==> config.mk <==
export PLATFORM = asap7
export DESIGN_NAME = prime_seq_gen
export DESIGN_NICKNAME = d
export VERILOG_FILES = /design/src/rtl/prime_seq_gen.sv
export SDC_FILE = /design/constraint.sdc
export NUM_CORES = 1
export LEC_CHECK = 0
export BUFFER_PORTS_ARGS = -buffer_cell BUFx2_ASAP7_75t_R
export CAP_MARGIN = 15
export CORE_ASPECT_RATIO = 1.2
export CORE_UTILIZATION = 30
export CORNER = BC
export CTS_CLUSTER_SIZE = 40
export DETAILED_ROUTE_END_ITERATION = 8
export SLEW_MARGIN = 10
export SYNTH_ARGS = -nofsm -noshare
export SYNTH_HDL_FRONTEND = slang
export SYNTH_SLANG_ARGS = --single-unit
==> constraint.sdc <==
# times in ps, capacitances in fF
create_clock -name clk -period 390 [get_ports clk]
set_input_delay 19.5 -clock clk [delete_from_list [all_inputs] [get_ports clk]]
set_output_delay 19.5 -clock clk [all_outputs]
set_load 1 [all_outputs]
==> src/rtl/prime_seq_gen.sv <==
// prime_seq_gen: sweeps 2..2^WIDTH-1 and emits each prime over valid/ready.
// Primality by trial division where each division is done by repeated subtraction.
module prime_seq_gen #(
    parameter int WIDTH = 4
) (
    input  logic             clk,
    input  logic             rst_n,
    input  logic             start,
    input  logic             ready,
    output logic [WIDTH-1:0] prime,
    output logic             valid,
    output logic             busy,
    output logic             done,
    output logic [WIDTH-1:0] count
);
    typedef enum logic [2:0] {IDLE, TEST, SUB, EMIT, ADV, DONE} state_t;
    localparam logic [WIDTH-1:0] MAX = '1;
    localparam logic [WIDTH-1:0] TWO = WIDTH'(2);
    state_t state_q, state_d;
    logic [WIDTH-1:0] cand_q, cand_d, div_q, div_d, rem_q, rem_d;
    logic [WIDTH-1:0] prime_q, prime_d, count_q, count_d;
    logic valid_q, valid_d, done_q, done_d;
    logic [2*WIDTH-1:0] div_sq;
    assign div_sq = {{WIDTH{1'b0}}, div_q} * {{WIDTH{1'b0}}, div_q};
    always_comb begin
        state_d = state_q;
        cand_d  = cand_q;
        div_d   = div_q;
        rem_d   = rem_q;
        prime_d = prime_q;
        count_d = count_q;
        valid_d = valid_q;
        done_d  = done_q;
        case (state_q)
            IDLE, DONE: if (start) begin
                state_d = TEST;
                cand_d  = TWO;
                div_d   = TWO;
                count_d = '0;
                done_d  = 1'b0;
            end
            TEST: if (div_sq > {{WIDTH{1'b0}}, cand_q}) begin
                state_d = EMIT;
                prime_d = cand_q;
                valid_d = 1'b1;
            end else begin
                rem_d   = cand_q;
                state_d = SUB;
            end
            SUB: if (rem_q >= div_q) begin
                rem_d = rem_q - div_q;
            end else if (rem_q == '0) begin
                state_d = ADV;
            end else begin
                div_d   = div_q + WIDTH'(1);
                state_d = TEST;
            end
            EMIT: if (ready) begin
                valid_d = 1'b0;
                count_d = count_q + WIDTH'(1);
                state_d = ADV;
            end
            ADV: if (cand_q == MAX) begin
                state_d = DONE;
                done_d  = 1'b1;
            end else begin
                cand_d  = cand_q + WIDTH'(1);
                div_d   = TWO;
                state_d = TEST;
            end
            default: state_d = IDLE;
        endcase
    end
    always_ff @(posedge clk) begin
        if (!rst_n) begin
            state_q <= IDLE;
            cand_q  <= TWO;
            div_q   <= TWO;
            rem_q   <= '0;
            prime_q <= '0;
            count_q <= '0;
            valid_q <= 1'b0;
            done_q  <= 1'b0;
        end else begin
            state_q <= state_d;
            cand_q  <= cand_d;
            div_q   <= div_d;
            rem_q   <= rem_d;
            prime_q <= prime_d;
            count_q <= count_d;
            valid_q <= valid_d;
            done_q  <= done_d;
        end
    end
    assign prime = prime_q;
    assign valid = valid_q;
    assign done  = done_q;
    assign count = count_q;
    assign busy  = (state_q != IDLE) && (state_q != DONE);
endmodule

==> impl_metrics.ini, run 1 <==
[route]
vias_per_cell = 6.68
drc = 0
wl_m2_um = 206
dr.pass1.iters = 4
wire_per_inst_um = 1.82
wl_um = 520
dr_wl_m3_um = 265
m4_length_um = 37
num_vias = 1904
ant_nets = 0
drt_iter0_drc = 82

[worst_setup_path]
worstPathMaxFanout = 6
startpoint = div_q[0]
crit_path_end_kind = register
arrival_ps = 304
slowest_stage = DFFHQNx1
path_cells = INVx1, AND2x2, FAx1, FAx1, XNOR2x2, OR5x1, OA211x2, NOR2x1, AO21x1
critPathMostFrequentCell = FAx1
slowest_delay_ps = 54
required_ps = 421
critPathLaunchType = register
r2r-start = div_q[0]
crit_type = reg2reg

[cells_and_area]
fill_cells = 389
drive_gt1_frac = 0.352
area_growth_pct = 10.6
num-nets-final = 220
antennaDiodeCount = 0

[floorplanning]
initial_utilization = 0.309
die_area_um2 = 123
coreArea_um2 = 80.3
num_io_pins = 15
rows = 36
dieWidth_um = 10.3
die-height_um = 12.0

[clock_network]
clock_path_buffers = 2
clk_latency_ps = 39
cts_sinks = 25
htree_levels = 1
cts-root-buf = BUFx2
cts_resized = 0
cts_buffers = 3
cts_tree = built
clkTransAtPathRegs_ps = 37

[power_and_ir_drop]
peakVddDrop_mv = 2.78
p_leak_uw = 0.0175
power_density_nw_per_um2 = 16000
power.total_uw = 440

[run]
cap_violations = 0

[logic_synthesis]
yosysTopAreaCellShare = 0.293
synthArstFlopShare = 0
syn-num-nets = 210
synth-main-ff-cell = DFFHQNx1
syn_avg_cell_area_um2 = 0.122
synth_cell_types = 37
synth-seq-cells = 25
syn_inst = 204
synth.area.top_cells = DFFHQNx1, OA211x2, AND2x2, INVx1, AO21x1
synth-seq-area-share = 0.293
synth_area_leader_cell = DFFHQNx1
yosysWarningCount = 1
syn_area_um2 = 24.8

[sta]
slew_headroom = 0.713
hold_viol_final = 0
drv_slew = 0
post-route-period-util = 0.700
final-setup-viol-count = 0
max_freq_ghz = 3.66
tns_ps = 0
worst-slew-pin-transition_ps = 91.8
grt_setup_unrepaired = no
skew_ps = 3.52
fin_crit_ps = 273

[grt]
grt_first_pass_wirelength_um = 844
grt_pass1_vias = 1728
grt_overflow = 0
grt_max_degree = 28
track_usage = 0.0533

[placed_design]
place_congestion = 0.534
io_buffers = 14
place_hpwl_um = 378

[min_path]
holdCritPathClass = in2reg
hp-start = ready

[outcome]
status = finished, final reports clean
-- layout make-up --
type | count | area [µm²] | area share
multi-input cells | 141 | 15.4 | 0.561
flip-flops and latches | 25 | 7.29 | 0.265
well taps | 72 | 2.10 | 0.0764
inverters | 28 | 1.25 | 0.0456
repair buffers | 15 | 1.09 | 0.0398
clock buffers | 3 | 0.219 | 0.00796
clock inverters | 1 | 0.117 | 0.00424
-- where the power goes --
| group | switching [µW] | total [µW] | leakage [µW] | internal (µW) |
|---|---|---|---|---|
| logic | 125 | 236 | 0.0133 | 111 |
| clock network | 34.9 | 48.3 | 0.000228 | 13.4 |
| registers | 29.0 | 155 | 0.00401 | 126 |
-- critical path, delay by kind of cell, from the launching register on --
kind	cells	cell delay, ps
buf+inv	1	20
simple gates	3	60
compound gates	2	44
flops	1	54
fa+ha+maj	2	55
xor+xnor	1	29
-- synth_stat cells, drive strengths merged (2+ instances only) --
cell,count
INV,28
DFFHQN,25
AND2,15
OA211,14
NAND2,13
AND3,12
AO21,12
BUF,10
OA21,9
OR3,8
AND4,7
NOR2,7
OR4,6
OAI21,4
OR2,4
AND5,3
AO221,3
AO32,3
AOI21,3
AO33,2
AOI211,2
FA,2
OA31,2
OR5,2
XNOR2,2
-- flip-flops by register name, summed over array words and instances, names as in the netlist --
| name | flops |
|---|---|
| prime | 4 |
| done | 1 |
| div_q | 4 |
| cand_q | 4 |
| valid | 1 |
| rem_q | 4 |
| count | 4 |
| state_q | 3 |
-- metrics by stage --
step | instance area, µm² | setup slack (ps) | cells | utilization | hold WS [ps]
final | 27.5 | 117 | 285 | 0.342 | 5.90
after global routing | 27.5 | 108 | 285 | 0.342 | 5.20
after CTS | 27.5 | 119 | 285 | 0.342 | 4.91
after detailed placement | 27.1 | 122 | 280 | 0.337 | 38.2
after global placement | 27.1 | 126 | 280 | 0.337 | 38.8
after floorplan | 24.8 | 133 | 204 | - | 19.5
-- cells in the final DEF (no fill, tap or decap), drive strengths merged --
master  count
AO221       3
AOI21       3
XOR2        1
AND2       15
AOI211      2
AO32        3
OR2         4
OR4         6
OAI21       4
NOR3        1
AOI22       1
OA31        2
OR5         2
AO33        2
INV        29
OA211      14
DFFHQN     25
AND5        3
AO31        1
NOR2        7
FA          2
AND4        7
AOI221      1
OA21        9
MAJ         1
XNOR2       2
OR3         8
AND3       12
NAND2      13
BUF        18
AO21       12
-- final timing paths --
path         endpoint  slack [ps]  cells after the start
max          rem_q[3]         117                      9
max reg2reg  rem_q[3]         117                      9
min reg2reg     valid          45                      1
min             valid           6                      3
-- cell families after synthesis --
| family | count (synthesis) | synth area share |
|---|---|---|
| compound gates | 57 | 0.276 |
| xor+xnor | 3 | 0.0194 |
| fa+ha+maj | 3 | 0.0217 |
| simple gates | 78 | 0.303 |
| buf+inv | 38 | 0.0863 |
| flops | 25 | 0.293 |
-- metal layers --
layer  track usage  up-vias  share of wire
M2           0.123     1043           0.40
M6               0        0              0
M3           0.109      102           0.51
M1               -      747              -
M5          0.0150        0          0.019
M4          0.0110       12          0.071
M7               0        -              0
-- repair_timing --
item / in CTS / in global routing
hold buffers: 1 / 0
endpoints found under the hold margin: 1 / 0
setup buffers: 0 / 0
No activity file was read; power rests on OpenSTA's default activity.
==> run 2: changes to the inputs <==
==> constraint.sdc (replaced) <==
# times in ps, capacitances in fF
create_clock -name clk -period 220 [get_ports clk]
set_input_delay 11 -clock clk [delete_from_list [all_inputs] [get_ports clk]]
set_output_delay 11 -clock clk [all_outputs]
set_load 1 [all_outputs]
==> run 2 against run 1 <==
  * The run now ends with negative setup slack unresolved
  * First-iteration DRC count decreased by 23%
  * Via count increased by 3.0%
  * Sequential share of layout area decreased by 1.6 points
  * Register-to-register slack got worse by 130 ps
  * Sequential power increased by 64%
  * Cell area increased by 6.5%
  * Worst setup slack got worse by 130 ps
  * Critical path depth unchanged
  * Critical path type unchanged
==> impl_metrics.ini, run 2 (synthesis results as in run 1) <==
[outcome]
status = finished, violations left
violations = negative setup slack

[floorplanning]
die_area_um2 = 123
rows = 36
initial_utilization = 0.309
dieWidth_um = 10.3
die-height_um = 12.0
num_io_pins = 15
coreArea_um2 = 80.3

[clock_network]
cts_tree = built
htree_levels = 1
cts_resized = 0
clk_latency_ps = 41
clkTransAtPathRegs_ps = 40
cts_sinks = 25
cts-root-buf = BUFx2
clock_path_buffers = 2
cts_buffers = 3

[cells_and_area]
utilization = 0.364
antennaDiodeCount = 0
area_growth_pct = 17.8
multiInputGateArea_um2 = 15.5
num-nets-final = 239
final_common_cell = INVx1
fill_cells = 381
regArea_um2 = 7.30
fin_cells = 304
final_cell_mix = INVx1, DFFHQNx1, BUFx2
drive_gt1_frac = 0.414

[min_path]
hold-path-cell-count = 4
holdCritPathClass = in2reg

[worst_setup_path]
reg2reg_depth = 9
crit_path_end_kind = register
crit_type = reg2reg
required_ps = 254
slowest_delay_ps = 49
critPathLaunchType = register
slowest_stage = DFFHQNx2
worstPathMaxFanout = 2
critPathMostFrequentCell = FAx1
arrival_ps = 268
path_cells = INVx2, AND2x4, FAx1, FAx1, XNOR2x2, OR5x1, OA211x2, NOR2x1, AO21x1

[placed_design]
io_buffers = 14
place_hpwl_um = 420
place_congestion = 0.543
dp_cells = 296

[route]
drt_iter0_drc = 63
wl_m2_um = 205
wl_um = 535
ant_nets = 0
dr.pass1.iters = 3
vias_per_cell = 6.45
num_vias = 1962
drc = 0
wire_per_inst_um = 1.76
m4_length_um = 27
dr_wl_m3_um = 280

[sta]
max_freq_ghz = 4.28
post-route-period-util = 1.06
worst-slew-pin-transition_ps = 61.9
skew_ps = 5.44
slew_headroom = 0.806
drv_slew = 0
final-setup-viol-count = 2
fin_ws_ps = -13.8
fin_crit_ps = 234
hold_viol_final = 0
grt_setup_unrepaired = yes

[grt]
track_usage = 0.0546
grt_max_degree = 17
grt_pass1_vias = 1841
grt_overflow = 0
grt_first_pass_wirelength_um = 856

[run]
cap_violations = 0

[power_and_ir_drop]
power_density_nw_per_um2 = 27900
p_leak_uw = 0.0199
peakVddDrop_mv = 5.27
[run 2: cell count changes in the layout (fill, tap and decap cells not counted)]
cell,delta
AND2x4,+1
DFFHQNx1,-1
BUFx2,+2
INVx2,+1
BUFx6f,+1
BUFx3,+16
DFFHQNx2,+1
AND2x2,-1
INVx1,-1
[run 2: path summary, 6_finish.rpt]
check	start	end	slack (ps)
worst min register to register	valid	valid	46
worst min-delay path	ready	valid	8
worst max-delay path	div_q[0]	rem_q[3]	-14
worst max register to register	div_q[0]	rem_q[3]	-14
[run 2: cell type report]
type                    instances  share of cell area
flip-flops and latches         25               0.250
well taps                      72              0.0717
clock inverters                 1             0.00399
multi-input cells             141               0.529
inverters                      28              0.0433
repair buffers                 34              0.0952
clock buffers                   3             0.00747
[run 2: repair_timing]
action                                  in CTS  in global routing
hold buffers                                 3                  0
pin swaps                                    0                  2
endpoints found under the setup margin       2                  4
endpoints found under the hold margin        5                  0
setup buffers                                0                  2
gates cloned                                 0                  0
[run 2: power by group]
| part | internal [µW] | total (µW) | switching (µW) |
|---|---|---|---|
| logic | 223 | 475 | 251 |
| registers | 225 | 254 | 29.8 |
| clock network | 23.7 | 88.5 | 64.8 |
[run 2: metrics by stage]
| stage | hold WS (ps) | instance area, µm² | power, µW | setup WS (ps) | setup TNS, ps |
|---|---|---|---|---|---|
| floorplan | 11.0 | 24.9 | 649 | -23.7 | -23.7 |
| global placement | 29.6 | 28.6 | 733 | -12.3 | -12.3 |
| detailed placement | 29.4 | 28.6 | 732 | -15.0 | -15.0 |
| CTS | 6.47 | 29.2 | 820 | -13.7 | -15.8 |
| global route | 6.61 | 29.3 | 845 | -22.1 | -33.2 |
| finish | 7.68 | 29.3 | 818 | -13.8 | -16.1 |
[run 2: critical path, delay by kind of cell, from the launching register on]
| kind | cells | cell delay (ps) |
|---|---|---|
| AND/OR/NAND/NOR | 3 | 47 |
| adder cells (fa/ha/maj) | 2 | 51 |
| AO/OA/AOI/OAI | 2 | 40 |
| XOR/XNOR | 1 | 31 |
| buffers and inverters | 1 | 9 |
| flip-flops | 1 | 49 |
[run 2: layer usage]
layer,track usage,up-vias,part of all wire
M1,-,785,-
M2,0.112,1084,0.38
M3,0.121,77,0.52
M4,0.00709,16,0.050
M5,0.0237,0,0.039
M6,0,0,0
M7,0,-,0
==> run 3: changes to the inputs <==
--- a/config.mk
+++ b/config.mk
@@ -12,6 +12,7 @@
 export CORNER = BC
 export CTS_CLUSTER_SIZE = 40
 export DETAILED_ROUTE_END_ITERATION = 8
+export PLACE_DENSITY = 0.57
 export SLEW_MARGIN = 10
 export SYNTH_ARGS = -nofsm -noshare
 export SYNTH_HDL_FRONTEND = slang
==> run 3 against run 2 <==
  * The flow still finishes with violations (negative setup slack)
  * Critical path depth did not move
  * Critical path type unchanged
  * Clock skew is 0.61 ps lower
  * Largest power group unchanged
  * Worst setup slack got worse by 1.6 ps
  * Critical endpoint unchanged
==> impl_metrics.ini, run 3 (synthesis results as in run 1) <==
[route]
m4_length_um = 27
ant_nets = 0
wire_per_inst_um = 1.76
wl_m2_um = 205
num_vias = 1960
dr.pass1.iters = 3
dr_wl_m3_um = 285
wl_um = 534
drc = 0
vias_per_cell = 6.45
drt_iter0_drc = 60

[grt]
grt_max_degree = 21
track_usage = 0.0553
grt_first_pass_wirelength_um = 881
grt_pass1_vias = 1894
grt_overflow = 0

[sta]
final-setup-viol-count = 2
grt_setup_unrepaired = yes
worst-slew-pin-transition_ps = 62.7
tns_ps = -17.1
max_freq_ghz = 4.25
post-route-period-util = 1.07
fin_ws_ps = -15.4
drv_slew = 0
hold_viol_final = 0
fin_crit_ps = 235
skew_ps = 4.83
slew_headroom = 0.804

[worst_setup_path]
arrival_ps = 269
r2r_slack_ps = -15
critPathMostFrequentCell = FAx1
path_cells = INVx2, AND2x4, FAx1, FAx1, XNOR2x2, OR5x1, OA211x2, NOR2x1, AO21x1
crit_path_end_kind = register
critPathLaunchType = register
r2r-start = div_q[0]
worstPathMaxFanout = 2
r2r_end = rem_q[3]
startpoint = div_q[0]
reg2reg_depth = 9
endpoint = rem_q[3]
slowest_delay_ps = 49
required_ps = 254
crit_type = reg2reg
slowest_stage = DFFHQNx2

[clock_network]
cts_resized = 0
htree_levels = 1
cts_tree = built
cts-root-buf = BUFx2
clk_latency_ps = 40
clkTransAtPathRegs_ps = 39
clock_path_buffers = 2
cts_buffers = 3
cts_sinks = 25

[cells_and_area]
final_common_cell = INVx1
num-nets-final = 239
drive_gt1_frac = 0.414
area_growth_pct = 17.8
antennaDiodeCount = 0
final_cell_mix = INVx1, DFFHQNx1, BUFx2
utilization = 0.364

[floorplanning]
coreArea_um2 = 80.3
initial_utilization = 0.309
num_io_pins = 15
die_area_um2 = 123
die-height_um = 12.0
dieWidth_um = 10.3
rows = 36

[outcome]
status = finished, violations left
violations = negative setup slack

[power_and_ir_drop]
power_density_nw_per_um2 = 27700
p_comb_frac = 0.575
switching_share = 0.420
power_frac_seq = 0.317
p_leak_uw = 0.0198
peakVddDrop_mv = 5.92
p_sw_uw = 341
p_int_uw = 470
p_clk_frac = 0.109

[placed_design]
io_buffers = 14
place_congestion = 0.566
place_hpwl_um = 407

[run]
cap_violations = 0

[min_path]
holdCritPathClass = in2reg
[run 3: critical path: cells and delay by family, from the launching register on]
family	cells	cell delay [ps]
adders and majority gates	2	51
DFF	1	49
and+or+nand+nor	3	48
AOI/OAI and AO/OA	2	41
xor gates and xnor gates	1	31
buffers and inverters	1	9
[run 3: per-layer routing]
layer  vias up  global-route usage  part of all wire
M1         785                   -                 -
M2        1072               0.116              0.38
M3          90               0.125              0.53
M4          13             0.00676             0.051
M5           0              0.0189             0.030
M6           0                   0                 0
M7           -                   0                 0
[run 3: worst min-delay path by stage]
| stage | end | cells past startpoint | startpoint |
|---|---|---|---|
| after floorplan | valid | 1 | ready |
| after global placement | valid | 2 | ready |
| after detailed placement | valid | 2 | ready |
| after CTS | count[3] | 2 | rst_n |
| after global routing | count[1] | 3 | rst_n |
| final | count[3] | 2 | rst_n |
[run 3: what timing repair did]
| action | CTS | global route |
|---|---|---|
| hold buffers | 3 | 0 |
| pin swaps | 1 | 2 |
| setup buffers | 1 | 1 |
| endpoints found under the setup margin | 2 | 6 |
| hold endpoints to repair | 3 | 0 |
| gates cloned | 0 | 0 |
[run 3: final cells by class]
class / instances / area, µm²
repair buffers: 34 / 2.78
clock inverters: 1 / 0.117
flip-flops and latches: 25 / 7.30
well taps: 72 / 2.10
multi-input cells: 141 / 15.5
inverters: 28 / 1.27
fillers: 401 / 51.0
clock buffers: 3 / 0.219
[run 3: power groups by stage]
stage               Sequential, µW  Clock, µW  Combinational [µW]
finish                         257       88.0                 466
floorplan                      253          0                 396
detailed placement             264          0                 461
global placement               264          0                 463
CTS                            257       89.7                 465
global route                   260       94.2                 486
[run 3: through the flow]
stage | setup slack (ps) | area (µm²) | std cells | power, µW | hold WS [ps]
finish | -15.4 | 29.3 | 304 | 811 | 0.618
global placement | -12.9 | 28.5 | 295 | 727 | 30.7
detailed placement | -15.3 | 28.5 | 295 | 725 | 30.3
floorplan | -23.7 | 24.9 | 204 | 649 | 11.0
global route | -22.0 | 29.3 | 304 | 840 | 0.470
CTS | -14.9 | 29.2 | 303 | 812 | 1.29
